### config.mk
export PLATFORM = ihp-sg13g2
export DESIGN_NAME = seg_scan_ctrl_flat
export DESIGN_NICKNAME = d
export VERILOG_FILES = /design/src/rtl/seg_scan_if.sv /design/src/rtl/seg_scan_ctrl.sv /design/src/flat_wrapper.sv
export SDC_FILE = /design/constraint.sdc
export NUM_CORES = 1
export LEC_CHECK = 0
export ABC_AREA = 1
export BUFFER_PORTS_ARGS = -buffer_cell sg13g2_buf_1
export CORE_UTILIZATION = 40
export CTS_BUF_LIST = sg13g2_buf_2
export CTS_CLUSTER_SIZE = 5
export DETAILED_ROUTE_END_ITERATION = 7
export GPL_TIMING_DRIVEN = 0
export HOLD_SLACK_MARGIN = 0.15
export PLACE_DENSITY_LB_ADDON = 0.12
export SLEW_MARGIN = 20
export SYNTH_ARGS = -nofsm -noshare
export SYNTH_HDL_FRONTEND = slang
export SYNTH_SLANG_ARGS = --single-unit
### constraint.sdc
create_clock -name clk -period 1.3 [get_ports clk]
set_clock_uncertainty 0.1 [all_clocks]
set_input_delay 0.195 -clock clk [delete_from_list [all_inputs] [get_ports clk]]
set_output_delay 0.195 -clock clk [all_outputs]
set_load 0.05 [all_outputs]
### src/rtl/seg_scan_if.sv
// Load/display bundle for the multiplexed 4-digit BCD scan controller.
interface seg_scan_if;
  logic        load;
  logic [15:0] din;
  logic        x;
  logic        y;
  logic        z;
  logic        w;
  logic [3:0]  digit;
  logic        err;

  modport master (output load, din, input x, y, z, w, digit, err);
  modport slave  (input load, din, output x, y, z, w, digit, err);
endinterface

### src/rtl/seg_scan_ctrl.sv
// Time-multiplexed 4-digit BCD display scanner with anti-ghost blanking.
// Optional leading-zero blanking is enabled by defining SEG_SCAN_LZB_EN.
module seg_scan_ctrl #(
  parameter int unsigned REFRESH_DIV = 50000,
  parameter int unsigned BLANK_CYC   = 2
) (
  input  logic       clk,
  input  logic       rst,
  seg_scan_if.slave  bus
);

  localparam int unsigned PW = 16;

  logic [PW-1:0] r_pre;
  logic [PW-1:0] w_pre_nxt;
  logic [1:0]    r_idx;
  logic [1:0]    w_idx_nxt;
  logic [15:0]   r_val;
  logic [15:0]   w_val_nxt;
  logic [3:0]    r_nib;
  logic [3:0]    w_nib_nxt;
  logic [3:0]    r_dig;
  logic [3:0]    w_dig_nxt;
  logic          r_err;
  logic          w_err_nxt;
  logic          w_wrap;
  logic          w_blank;
  logic          w_lzb;

  // Next-state and next-output logic; outputs derive from current held value/index.
  always_comb begin
    w_val_nxt = bus.load ? bus.din : r_val;
    w_wrap    = (r_pre == PW'(REFRESH_DIV - 1));
    w_pre_nxt = w_wrap ? '0 : r_pre + PW'(1);
    w_idx_nxt = w_wrap ? r_idx + 2'd1 : r_idx;
    w_blank   = (r_pre < PW'(BLANK_CYC));

    case (r_idx)
      2'd0:    w_nib_nxt = r_val[3:0];
      2'd1:    w_nib_nxt = r_val[7:4];
      2'd2:    w_nib_nxt = r_val[11:8];
      default: w_nib_nxt = r_val[15:12];
    endcase

`ifdef SEG_SCAN_LZB_EN
    // A digit is a leading zero when it and every higher nibble are zero.
    case (r_idx)
      2'd0:    w_lzb = 1'b0;
      2'd1:    w_lzb = (r_val[15:4] == 12'd0);
      2'd2:    w_lzb = (r_val[15:8] == 8'd0);
      default: w_lzb = (r_val[15:12] == 4'd0);
    endcase
`else
    w_lzb = 1'b0;
`endif

    w_dig_nxt = 4'b0000;
    if (!w_blank && (w_nib_nxt <= 4'd9) && !w_lzb) begin
      w_dig_nxt = 4'b0001 << r_idx;
    end

    w_err_nxt = (r_val[3:0] > 4'd9) || (r_val[7:4] > 4'd9) ||
                (r_val[11:8] > 4'd9) || (r_val[15:12] > 4'd9);
  end

  always_ff @(posedge clk) begin
    if (rst) begin
      r_val <= '0;
      r_pre <= '0;
      r_idx <= '0;
      r_nib <= '0;
      r_dig <= '0;
      r_err <= 1'b0;
    end else begin
      r_val <= w_val_nxt;
      r_pre <= w_pre_nxt;
      r_idx <= w_idx_nxt;
      r_nib <= w_nib_nxt;
      r_dig <= w_dig_nxt;
      r_err <= w_err_nxt;
    end
  end

  assign bus.x     = r_nib[3];
  assign bus.y     = r_nib[2];
  assign bus.z     = r_nib[1];
  assign bus.w     = r_nib[0];
  assign bus.digit = r_dig;
  assign bus.err   = r_err;

endmodule
### src/flat_wrapper.sv
// flat-port wrapper written by rule: the top's interface ports become plain ports
module seg_scan_ctrl_flat 
#(
  parameter int unsigned REFRESH_DIV = 50000,
  parameter int unsigned BLANK_CYC   = 2
)
  (clk, rst, bus_load, bus_din, bus_x, bus_y, bus_z, bus_w, bus_digit, bus_err);
  seg_scan_if bus_i ();
  input  logic clk;
  input  logic rst;
  input wire logic [$bits(bus_i.load)-1:0] bus_load;
  input wire logic [$bits(bus_i.din)-1:0] bus_din;
  output wire logic [$bits(bus_i.x)-1:0] bus_x;
  output wire logic [$bits(bus_i.y)-1:0] bus_y;
  output wire logic [$bits(bus_i.z)-1:0] bus_z;
  output wire logic [$bits(bus_i.w)-1:0] bus_w;
  output wire logic [$bits(bus_i.digit)-1:0] bus_digit;
  output wire logic [$bits(bus_i.err)-1:0] bus_err;
  assign bus_i.load = bus_load;
  assign bus_i.din = bus_din;
  assign bus_x = bus_i.x;
  assign bus_y = bus_i.y;
  assign bus_z = bus_i.z;
  assign bus_w = bus_i.w;
  assign bus_digit = bus_i.digit;
  assign bus_err = bus_i.err;
  seg_scan_ctrl #(.REFRESH_DIV(REFRESH_DIV), .BLANK_CYC(BLANK_CYC)) u_core (.clk(clk), .rst(rst), .bus(bus_i));
endmodule
==> impl_results.md, run 1 <==
- Total global routing track utilization: 0.0581
- RSZ-0062 raised after global routing: true
- Register area share after synthesis: 0.603
- Yosys warns: 1
- Number of global-route vias before repair: 1795
- Total gr overflow: 0
- Leak: 249 nW
- WP data required: 1340 ps
- Initial antenna violation count: 0
- Worst hold path type: primary input to flop
- Max Buffers Root-to-Sink: 2
- Die area: 16500 sq um
- Flops & latches, synth: 43
- Combinational power share: 0.078
- First DRT Iteration DRCs: 104
- R2R depth: 9
- Crit share post-route: 1.03
- Vias post-DR: 1717
- Compound-Gate Fraction of Synth Area: 0.134
- Failing checks: negative setup slack
- CTS tree: done
- H-tree depth: 3
- Fin. Hold Viols: 0
- Reg2reg end: u_core.r_pre[14]$_SDFF_PP0_
- Startpoint of the worst hold path: bus_load
- Routed WL per cell: slightly below 20 um
- Die W: 128 um
- Syn_area_per_cell: 16.4 sq um
- Crit path max fanout: 3
- Mapped cell area: 3490 sq um
- Min-Delay Endpoint: u_core.r_val[2]$_SDFFE_PP0P_
- Routability cong.: about 0.48
- CP arrival: ~1400 ps
- Area share of the largest cell type after synthesis: 0.603
- First-pass detailed-route iteration total: 4
- TritonCTS buffer count: 9
- P_int: 2.07 mW
- Max Slew Vio Count: 0
- Area growth syn-to-layout: 35.4%
- CTS Sinks: 43
- Layout fillers: 493
- Residual DRC: 0
- Yosys top cell by area: dfrbpq_1
- Final ANT Viol Nets: 0
- Clock power share: 0.179
- XOR/XNOR Fraction of Synth Area: 0
- Tightest Pin Transition: around 230 ps
- IO Count: 28
- Vias per cell: 5.04
- Max-fanout violation count: 0
- Kind of critical path: flop to flop
- Largest net degree at the start of global routing: 9
- Share of layout cells above drive strength 1: 0.0997
- Design Power: 2.48 mW
- Min cycle time layout: between 1000 and 1500 ps
- Initial core utilization: 0.414
- Die height: approximately 130 um
- Fmax achieved: 745 MHz
- Skew-Pair Late Insertion Delay: 270 ps
- Slew HR: 0.910
- Max VDD drop: 3570 uV
- Port buffer count: 26
- Final setup vio count: 2
- Switch Pwr: 418 uW
- Final instance area: 4730 sq um
- Ranking of synthesized cells by area: dfrbpq_1 60%, nor2_1 5.8%, o21ai_1 5.7%
- WL final: 6560 um
- RR Startpoint: u_core.r_pre[2]$_SDFF_PP0_
- Register share of total power: 0.743
- Number of cells on the worst hold path: 5
- Outcome: complete, but fails checks
- R2R setup slack: -40 ps
- Core area: 8450 sq um
- Yosys cell types: 19
- First-pass GRT wire length: 10300 um
- Worst setup EP type: flop
- Rows: 24
- DP Wirelength: 4400 um
- Worst-path clk slew: 80 ps
- Fin nets: 357
- TAP cells: 0
- Worst setup margin: -41.6 ps
- Crit start category: flop
- Number of antenna diodes: 0
- Switching Share: 0.168
- Largest family of logic cells by synthesized area: simple AND/OR/NAND/NOR gates
- Register area: 2120 sq um
- Simple-gate share of the synthesized area: 0.195
- Fin util: 0.560
- Power Dens Cells: approximately 520 nW/um^2
- Root Buffer: buf_2
- Post-place instance area: about 4000 sq um
- Max Cap Viol: 0
- Mux cell area share after synthesis: 0
- Multi-input gate area: 1200 sq um
- Post-Place Worst Slack: -215 ps
- Mapped Cells: 213
## registers in the layout, summed over array words and instances (netlist names)
name,flops
u_core.r_nib,4
u_core.bus.digit,4
u_core.bus.err,1
u_core.r_pre,16
u_core.r_idx,2
u_core.r_val,16
## how the worst max path moves through the flow
stage | startpoint | end | slack [ps] | depth (start not counted)
CTS | u_core.r_pre[0]$_SDFF_PP0_ | u_core.r_pre[15]$_SDFF_PP0_ | -100 | 9
global route | u_core.r_pre[3]$_SDFF_PP0_ | u_core.r_pre[14]$_SDFF_PP0_ | -180 | 9
detailed placement | u_core.r_pre[1]$_SDFF_PP0_ | u_core.r_pre[15]$_SDFF_PP0_ | -210 | 9
finish | u_core.r_pre[2]$_SDFF_PP0_ | u_core.r_pre[14]$_SDFF_PP0_ | -40 | 9
floorplan | u_core.r_pre[0]$_SDFF_PP0_ | u_core.r_pre[15]$_SDFF_PP0_ | -10 | 9
global placement | u_core.r_pre[2]$_SDFF_PP0_ | u_core.r_pre[15]$_SDFF_PP0_ | -190 | 9
## stage by stage
stage,instances,hold WS [ps],setup TNS [ps]
floorplan,255,159,-10.0
global placement,281,170,-892
detailed placement,287,172,-2460
CTS,334,190,-217
global route,341,222,-645
finish,341,204,-69.3
## worst max-delay path, cell delays in order, from the launching register on
cell and delay, ps:
dfrbpq_2 210, inv_1 50, nor3_2 110, nand4_1 160
nor3_2 120, nand3_1 130, nor3_2 130, buf_1 110
o21ai_1 60, nor2b_1 50
## routing by layer
layer   up-vias  routed length, um  GRT usage
Metal5        -                  0          0
Metal1      948                  -          -
Metal4        0                 86          0
Metal2      749               3550      0.140
Metal3       20               2920     0.0972
## synthesized netlist by cell type (all sizes together)
cell	instances
dfrbpq	43
nor2	28
nand4	3
nor4	3
o21ai	22
nand2b	1
nand2	20
nor2b	4
tiehi	1
nor3	17
nand3	2
inv	34
a22oi	2
a221oi	4
a21oi	21
buf	6
nand3b	2
## power groups by stage
| stage | Sequential (mW) | Combinational (mW) | Clock (mW) |
|---|---|---|---|
| after floorplan | 1.89 | 0.0738 | 0 |
| after global placement | 1.88 | 0.129 | 0 |
| after detailed placement | 1.88 | 0.135 | 0 |
| after CTS | 1.84 | 0.184 | 0.462 |
| after global routing | 1.84 | 0.216 | 0.516 |
| final | 1.84 | 0.194 | 0.444 |
## final cells by class
cell class	instances	area share
clock buffer	9	0.0173
tie	43	0.0660
clock inverter	5	0.00575
sequential	43	0.447
multi-input combinational	129	0.254
inverter	34	0.0410
buffer	6	0.0127
timing repair buffer	72	0.156
## timing repair
action                                 in CTS  in global routing
pin swaps                                   8                 10
hold buffers                               23                  0
gates resized for setup                    11                 13
setup endpoints to repair                  13                 17
setup buffers                              11                  8
endpoints found under the hold margin      22                  0
## cells by family (layout without fill, tap and decap cells)
family | count (synthesis) | after routing
simple gates | 80 | 80
compound gates | 49 | 49
flops | 43 | 43
buf+inv | 40 | 126
other cells | 1 | 43
## cells in the final DEF (no fill, tap or decap), drive strengths merged
| cell | instances |
|---|---|
| dfrbpq | 43 |
| a22oi | 2 |
| nor4 | 3 |
| dlygate4sd3 | 23 |
| a21oi | 21 |
| nor2 | 28 |
| nand2 | 20 |
| nand4 | 3 |
| nor2b | 4 |
| a221oi | 4 |
| tiehi | 43 |
| inv | 39 |
| nand3b | 2 |
| nand2b | 1 |
| buf | 64 |
| nor3 | 17 |
| o21ai | 22 |
| nand3 | 2 |
Note: power is estimated with default switching activity, not from simulation.
==> run 2: changes to the inputs <==
--- a/config.mk
+++ b/config.mk
@@ -13,7 +13,7 @@
 export DETAILED_ROUTE_END_ITERATION = 7
 export GPL_TIMING_DRIVEN = 0
 export HOLD_SLACK_MARGIN = 0.15
-export PLACE_DENSITY_LB_ADDON = 0.12
+export SKIP_CTS_REPAIR_TIMING = 1
 export SLEW_MARGIN = 20
 export SYNTH_ARGS = -nofsm -noshare
 export SYNTH_HDL_FRONTEND = slang
==> impl_results.md, run 2 (synthesis gave the netlist of run 1 again) <==
- Clock power share: 0.177 (-0.002)
- Number of antenna diodes: 0 (unchanged)
- Number of global-route vias before repair: 1610 (-10%)
- Register share of total power: 0.749 (+0.006)
- Outcome: complete, but fails checks
- Critical Path Slowest Stage Cell: dfrbpq_2
- Final hold slack: 153 ps (-51.2 ps)
- Slew HR: 0.913 (+0.00307)
- Crit path depth: 9 (unchanged)
- Initial antenna violation count: 0 (unchanged)
- Commonest cells after routing, fill and taps aside: 51 x buf_1, 43 x tiehi, 40 x dfrbpq_1
- Fin nets: 354 (-0.84%)
- TAP cells: 0 (unchanged)
- R2R depth: 9 (unchanged)
- P_int: 2.06 mW (-0.34%)
- CTS Sinks: 43 (unchanged)
- Reg2reg end: u_core.r_pre[15]$_SDFF_PP0_
- Kind of critical path: flop to flop
- Fmax achieved: 645 MHz (-13%)
- Crit-path most repeated cell: nor3_2
- Crit share post-route: 1.19 (+0.161)
- TNS Setup: -775 ps (-706 ps)
- Residual DRC: 0 (unchanged)
- RSZ-0062 raised after global routing: true
- Max-fanout violation count: 0 (unchanged)
- Die area: 16500 sq um (unchanged)
- Max Slew Vio Count: 0 (unchanged)
- Min cycle time layout: 1550 ps (+209 ps)
- Most common cell after layout, fill and taps aside: buf_1
- Placed Instances: 287 (unchanged)
- Root Buffer: buf_2
- Switching Share: 0.164 (-0.00386)
- TritonCTS buffer count: 9 (unchanged)
- CTS tree: done
- Post-route insts no fill: 338 (-0.88%)
- Worst path top cell family by delay: simple AND/OR/NAND/NOR gates
- First-pass detailed-route iteration total: 4 (unchanged)
- Worst setup margin: -250 ps (-209 ps)
- Largest net degree at the start of global routing: 9 (unchanged)
- Tightest Pin Transition: 219 ps (-7.71 ps)
- RR Startpoint: u_core.r_pre[1]$_SDFF_PP0_
- Vias per cell: 4.89 (-2.9%)
- Leak: 255 nW (+2.3%)
- Vias post-DR: 1653 (-3.7%)
- H-tree depth: 3 (unchanged)
- Power Dens Cells: 529 nW/um^2 (+0.82%)
- Fin. Hold Viols: 0 (unchanged)
- Die height: 128 um (unchanged)
- Worst-path cell chain: nand2_2 > nor3_2 > nand4_1 > buf_2 > nor3_2 > nand3_1 > nor3_2 > nand3_1 > a21oi_1
- Crit start category: flop
- WP data required: 1340 ps (about the same)
- IO Count: 28 (unchanged)
- Worst setup EP type: flop
- Worst hold path type: primary input to flop
- First DRT Iteration DRCs: 77 (-26%)
- Max Cap Viol: 0 (unchanged)
- Worst-path clk slew: 70 ps (about the same)
- WL final: 6340 um (-3.4%)
- Max Buffers Root-to-Sink: 2 (unchanged)
- Combinational power share: 0.074 (-0.004)
- Max VDD drop: 2930 uV (-18%)
- Worst path buffer plus inverter count: 1 (-1)
- Crit path max fanout: 4 (+1)
- Share of layout cells above drive strength 1: 0.0858 (-0.0139)
- Routed WL per cell: 18.7 um (-2.6%)
- Post-Place Worst Slack: -263 ps (-48.6 ps)
- CP arrival: 1590 ps (+210 ps)
- Initial core utilization: 0.414 (unchanged)
- Final setup vio count: 5 (+3)
- Critical path endpoint: u_core.r_pre[15]$_SDFF_PP0_
- Skew-Pair Late Insertion Delay: 260 ps (about the same)
- Port buffer count: 26 (unchanged)
- Total gr overflow: 0 (unchanged)
- Switch Pwr: 405 uW (-3.1%)
- Routability cong.: 0.488 (+1.9%)
- Failing checks: negative setup slack
- Rows: 24 (unchanged)
- Area growth syn-to-layout: 33.2%
- First-pass GRT wire length: 9480 um (-7.6%)
- Core area: 8450 sq um (unchanged)
- R2R setup slack: -250 ps (-210 ps)
- Final ANT Viol Nets: 0 (unchanged)
- Critical Path Max Stage Delay: 210 ps (about the same)
- Crit. Startpoint: u_core.r_pre[1]$_SDFF_PP0_
- Die W: 128 um (unchanged)
- DP Wirelength: 4610 um (+4.7%)
- Total global routing track utilization: 0.0530 (-0.00509)
- Biggest regs: u_core.r_pre: 16 flops, u_core.r_val: 16 flops
-- run 2: how the worst min path moves through the flow --
stage                                          start                        endpoint  slack (ps)  cells past startpoint
after floorplan           u_core.r_pre[0]$_SDFF_PP0_      u_core.r_pre[0]$_SDFF_PP0_         160                      1
after global placement    u_core.r_pre[0]$_SDFF_PP0_      u_core.r_pre[0]$_SDFF_PP0_         170                      1
after detailed placement  u_core.r_pre[0]$_SDFF_PP0_      u_core.r_pre[0]$_SDFF_PP0_         180                      1
after CTS                                 bus_din[0]    u_core.r_val[0]$_SDFFE_PP0P_         -30                      3
after global routing                             rst  u_core.bus.digit[0]$_SDFF_PP0_         160                      4
final                                            rst  u_core.bus.digit[0]$_SDFF_PP0_         150                      4
-- run 2: area by class of cell --
class	instances	area [sq um]
clock buffer	9	81.6
buffer	6	45.4
inverter	34	189
fill	490	3790
sequential	43	2110
tie	43	312
timing repair buffer	69	700
clock inverter	5	27.2
multi-input combinational	129	1190
-- run 2: per-layer routing --
layer,share of wire,GRT usage,wire length [um]
Metal2,0.55,0.136,3450
Metal3,0.42,0.0821,2680
Metal4,0.031,0,196
Metal5,0,0,0
-- run 2: through the flow --
stage | instance area (sq um) | utilization | power (mW)
6_report | 4660 | 0.551 | 2.46
5_1_grt | 4660 | 0.551 | 2.56
4_1_cts | 4140 | 0.490 | 2.44
3_5_place_dp | 4030 | 0.477 | 2.01
3_3_place_gp | 3990 | 0.472 | 2.00
2_1_floorplan | 3800 | - | 1.96
-- run 2: power groups by stage --
stage | registers [mW] | clock network [mW] | logic (mW)
after global routing | 1.84 | 0.516 | 0.205
after CTS | 1.84 | 0.459 | 0.136
after floorplan | 1.89 | 0 | 0.0738
after detailed placement | 1.88 | 0 | 0.135
final | 1.85 | 0.436 | 0.182
after global placement | 1.88 | 0 | 0.128
-- run 2: tightest hold or removal path, delay by kind of cell --
kind | cells | cell delay, ps
buffers and inverters | 2 | 140
and+or+nand+nor | 2 | 130
==> run 3: changes to the inputs <==
--- a/config.mk
+++ b/config.mk
@@ -7,7 +7,7 @@
 export LEC_CHECK = 0
 export ABC_AREA = 1
 export BUFFER_PORTS_ARGS = -buffer_cell sg13g2_buf_1
-export CORE_UTILIZATION = 40
+export CORE_UTILIZATION = 35
 export CTS_BUF_LIST = sg13g2_buf_2
 export CTS_CLUSTER_SIZE = 5
 export DETAILED_ROUTE_END_ITERATION = 7
==> impl_results.md, run 3 (synthesis gave the netlist of run 1 again) <==
- DP Wirelength: 4600 um (-0.21%)
- Fmax achieved: 671 MHz (+4.0%)
- Core area: 9770 sq um (+16%)
- H-tree depth: 3 (unchanged)
- Biggest regs: u_core.r_pre: 16 flops, u_core.r_val: 16 flops
- Final ANT Viol Nets: 0 (unchanged)
- Fin nets: 352 (-0.56%)
- Rows: 26 (+8.3%)
- Tightest Pin Transition: 224 ps (+5.47 ps)
- TAP cells: 0 (unchanged)
- Critical Path Slowest Stage Cell: dfrbpq_2
- Skew-Pair Late Insertion Delay: 260 ps (about the same)
- Number of cells on the worst hold path: 4 (unchanged)
- Port buffer count: 26 (unchanged)
- Worst setup margin: -191 ps (+59.2 ps)
- Grt Metal2 use: 0.111 (-0.0255)
- Initial core utilization: 0.358 (-0.0558)
- IO Count: 28 (unchanged)
- Max VDD drop: 4900 uV (+67%)
- Most common cell after layout, fill and taps aside: buf_1
- Outcome: complete, but fails checks
- Worst path top cell family by delay: simple AND/OR/NAND/NOR gates
- Power Dens Cells: 528 nW/um^2 (-0.19%)
- Crit start category: flop
- Metal3 Use GR: 0.0764 (-0.00573)
- CTS tree: done
- Failing checks: negative setup slack
- Slew HR: 0.911 (-0.00218)
- First-pass GRT wire length: 9190 um (-3.1%)
- Total global routing track utilization: 0.0458 (-0.00717)
- Max Cap Viol: 0 (unchanged)
- Residual DRC: 0 (unchanged)
- TritonCTS buffer count: 9 (unchanged)
- RSZ-0062 raised after global routing: true
- Worst path buffer plus inverter count: 0 (-1)
- Vias per cell: 5.07 (+3.6%)
- Number of antenna diodes: 0 (unchanged)
- Routed WL per cell: 18.5 um (-1.1%)
- Number of global-route vias before repair: 1577 (-2.0%)
- WL final: 6230 um (-1.6%)
- Commonest cells after routing, fill and taps aside: 50 x buf_1, 43 x tiehi, 37 x inv_1
- Fin. Hold Viols: 0 (unchanged)
- Die area: 18200 sq um (+10%)
- Vias post-DR: 1702 (+3.0%)
- Metal4 usage: 0 (unchanged)
- Crit-path most repeated cell: nor3_2
- Die W: 135 um (+5.0%)
- Max-fanout violation count: 0 (unchanged)
- Leak: 334 nW (+31%)
- CTS Sinks: 43 (unchanged)
- TNS Setup: -648 ps (+127 ps)
- Crit share post-route: 1.15 (-0.0455)
- Gr busiest metal: Metal2
- Initial antenna violation count: 0 (unchanged)
- Final hold slack: 169 ps (+16.3 ps)
- Crit path depth: 8 (-1)
- Max Slew Vio Count: 0 (unchanged)
- Kind of critical path: flop to flop
- Max Buffers Root-to-Sink: 2 (unchanged)
- CP arrival: 1530 ps (-60 ps)
- Critical Path Max Stage Delay: 210 ps (about the same)
- Root Buffer: buf_2
- Worst setup EP type: flop
- Routability cong.: 0.483 (-1.0%)
- Share of layout cells above drive strength 1: 0.101 (+0.0154)
- R2R depth: 8 (-1)
- First-pass detailed-route iteration total: 4 (unchanged)
- WP data required: 1340 ps (about the same)
- Crit path max fanout: 4 (unchanged)
- Largest net degree at the start of global routing: 9 (unchanged)
- First DRT Iteration DRCs: 98 (+27%)
- Worst-path clk slew: 70 ps (about the same)
- Worst hold path type: primary input to flop
- Final setup vio count: 6 (+1)
- Worst-path cell chain: nand2_2 > nor3_2 > nand4_1 > nor3_2 > nand3_1 > nor3_2 > nand3_1 > a21oi_1
- Total gr overflow: 0 (unchanged)
- Area growth syn-to-layout: 33.6%
- Min cycle time layout: 1490 ps (-59.2 ps)
- Die height: 135 um (+5.0%)
==> run 3: path summary, 6_finish.rpt <==
path	slack (ps)	from	end
setup / recovery	-190	u_core.r_pre[1]$_SDFF_PP0_	u_core.r_pre[15]$_SDFF_PP0_
hold / removal	170	rst	u_core.bus.digit[1]$_SDFF_PP0_
setup reg to reg	-190	u_core.r_pre[1]$_SDFF_PP0_	u_core.r_pre[15]$_SDFF_PP0_
hold reg to reg	180	u_core.r_pre[0]$_SDFF_PP0_	u_core.r_pre[0]$_SDFF_PP0_
==> run 3: report_power, final <==
group	internal [mW]	switching, mW	total (mW)
Sequential	1.83	0.0151	1.85
Clock	0.148	0.286	0.435
Combinational	0.0810	0.104	0.185
Total	2.06	0.406	2.47
==> run 3: worst min-delay path, stage by stage <==
cell      delay (ps)
buf_1             80
inv_1             90
nand3b_1         100
nor2_1            40
==> run 3: area by class of cell <==
class	count	area, sq um
clock inverters	5	27.2
fillers	597	5090
multi-input cells	129	1200
flip-flops and latches	43	2120
clock buffers	9	81.6
inverters	34	189
plain buffers	6	59.9
repair buffers	67	684
tie cells	43	312
==> run 3: routing by layer <==
| layer | wire (um) | vias up | part of all wire |
|---|---|---|---|
| Metal4 | 115 | 0 | 0.018 |
| Metal5 | 0 | - | 0 |
| Metal3 | 2660 | 26 | 0.43 |
| Metal2 | 3460 | 741 | 0.55 |
| Metal1 | - | 935 | - |
==> run 3: stage by stage <==
step | instance area [sq um] | setup slack (ps) | cells | total power [mW] | utilization
global route | 4670 | -301 | 336 | 2.55 | 0.478
floorplan | 3800 | -10.0 | 255 | 1.96 | -
global placement | 3990 | -181 | 281 | 2.00 | 0.408
CTS | 4140 | -244 | 301 | 2.43 | 0.424
finish | 4670 | -191 | 336 | 2.47 | 0.478
detailed placement | 4030 | -219 | 287 | 2.01 | 0.413
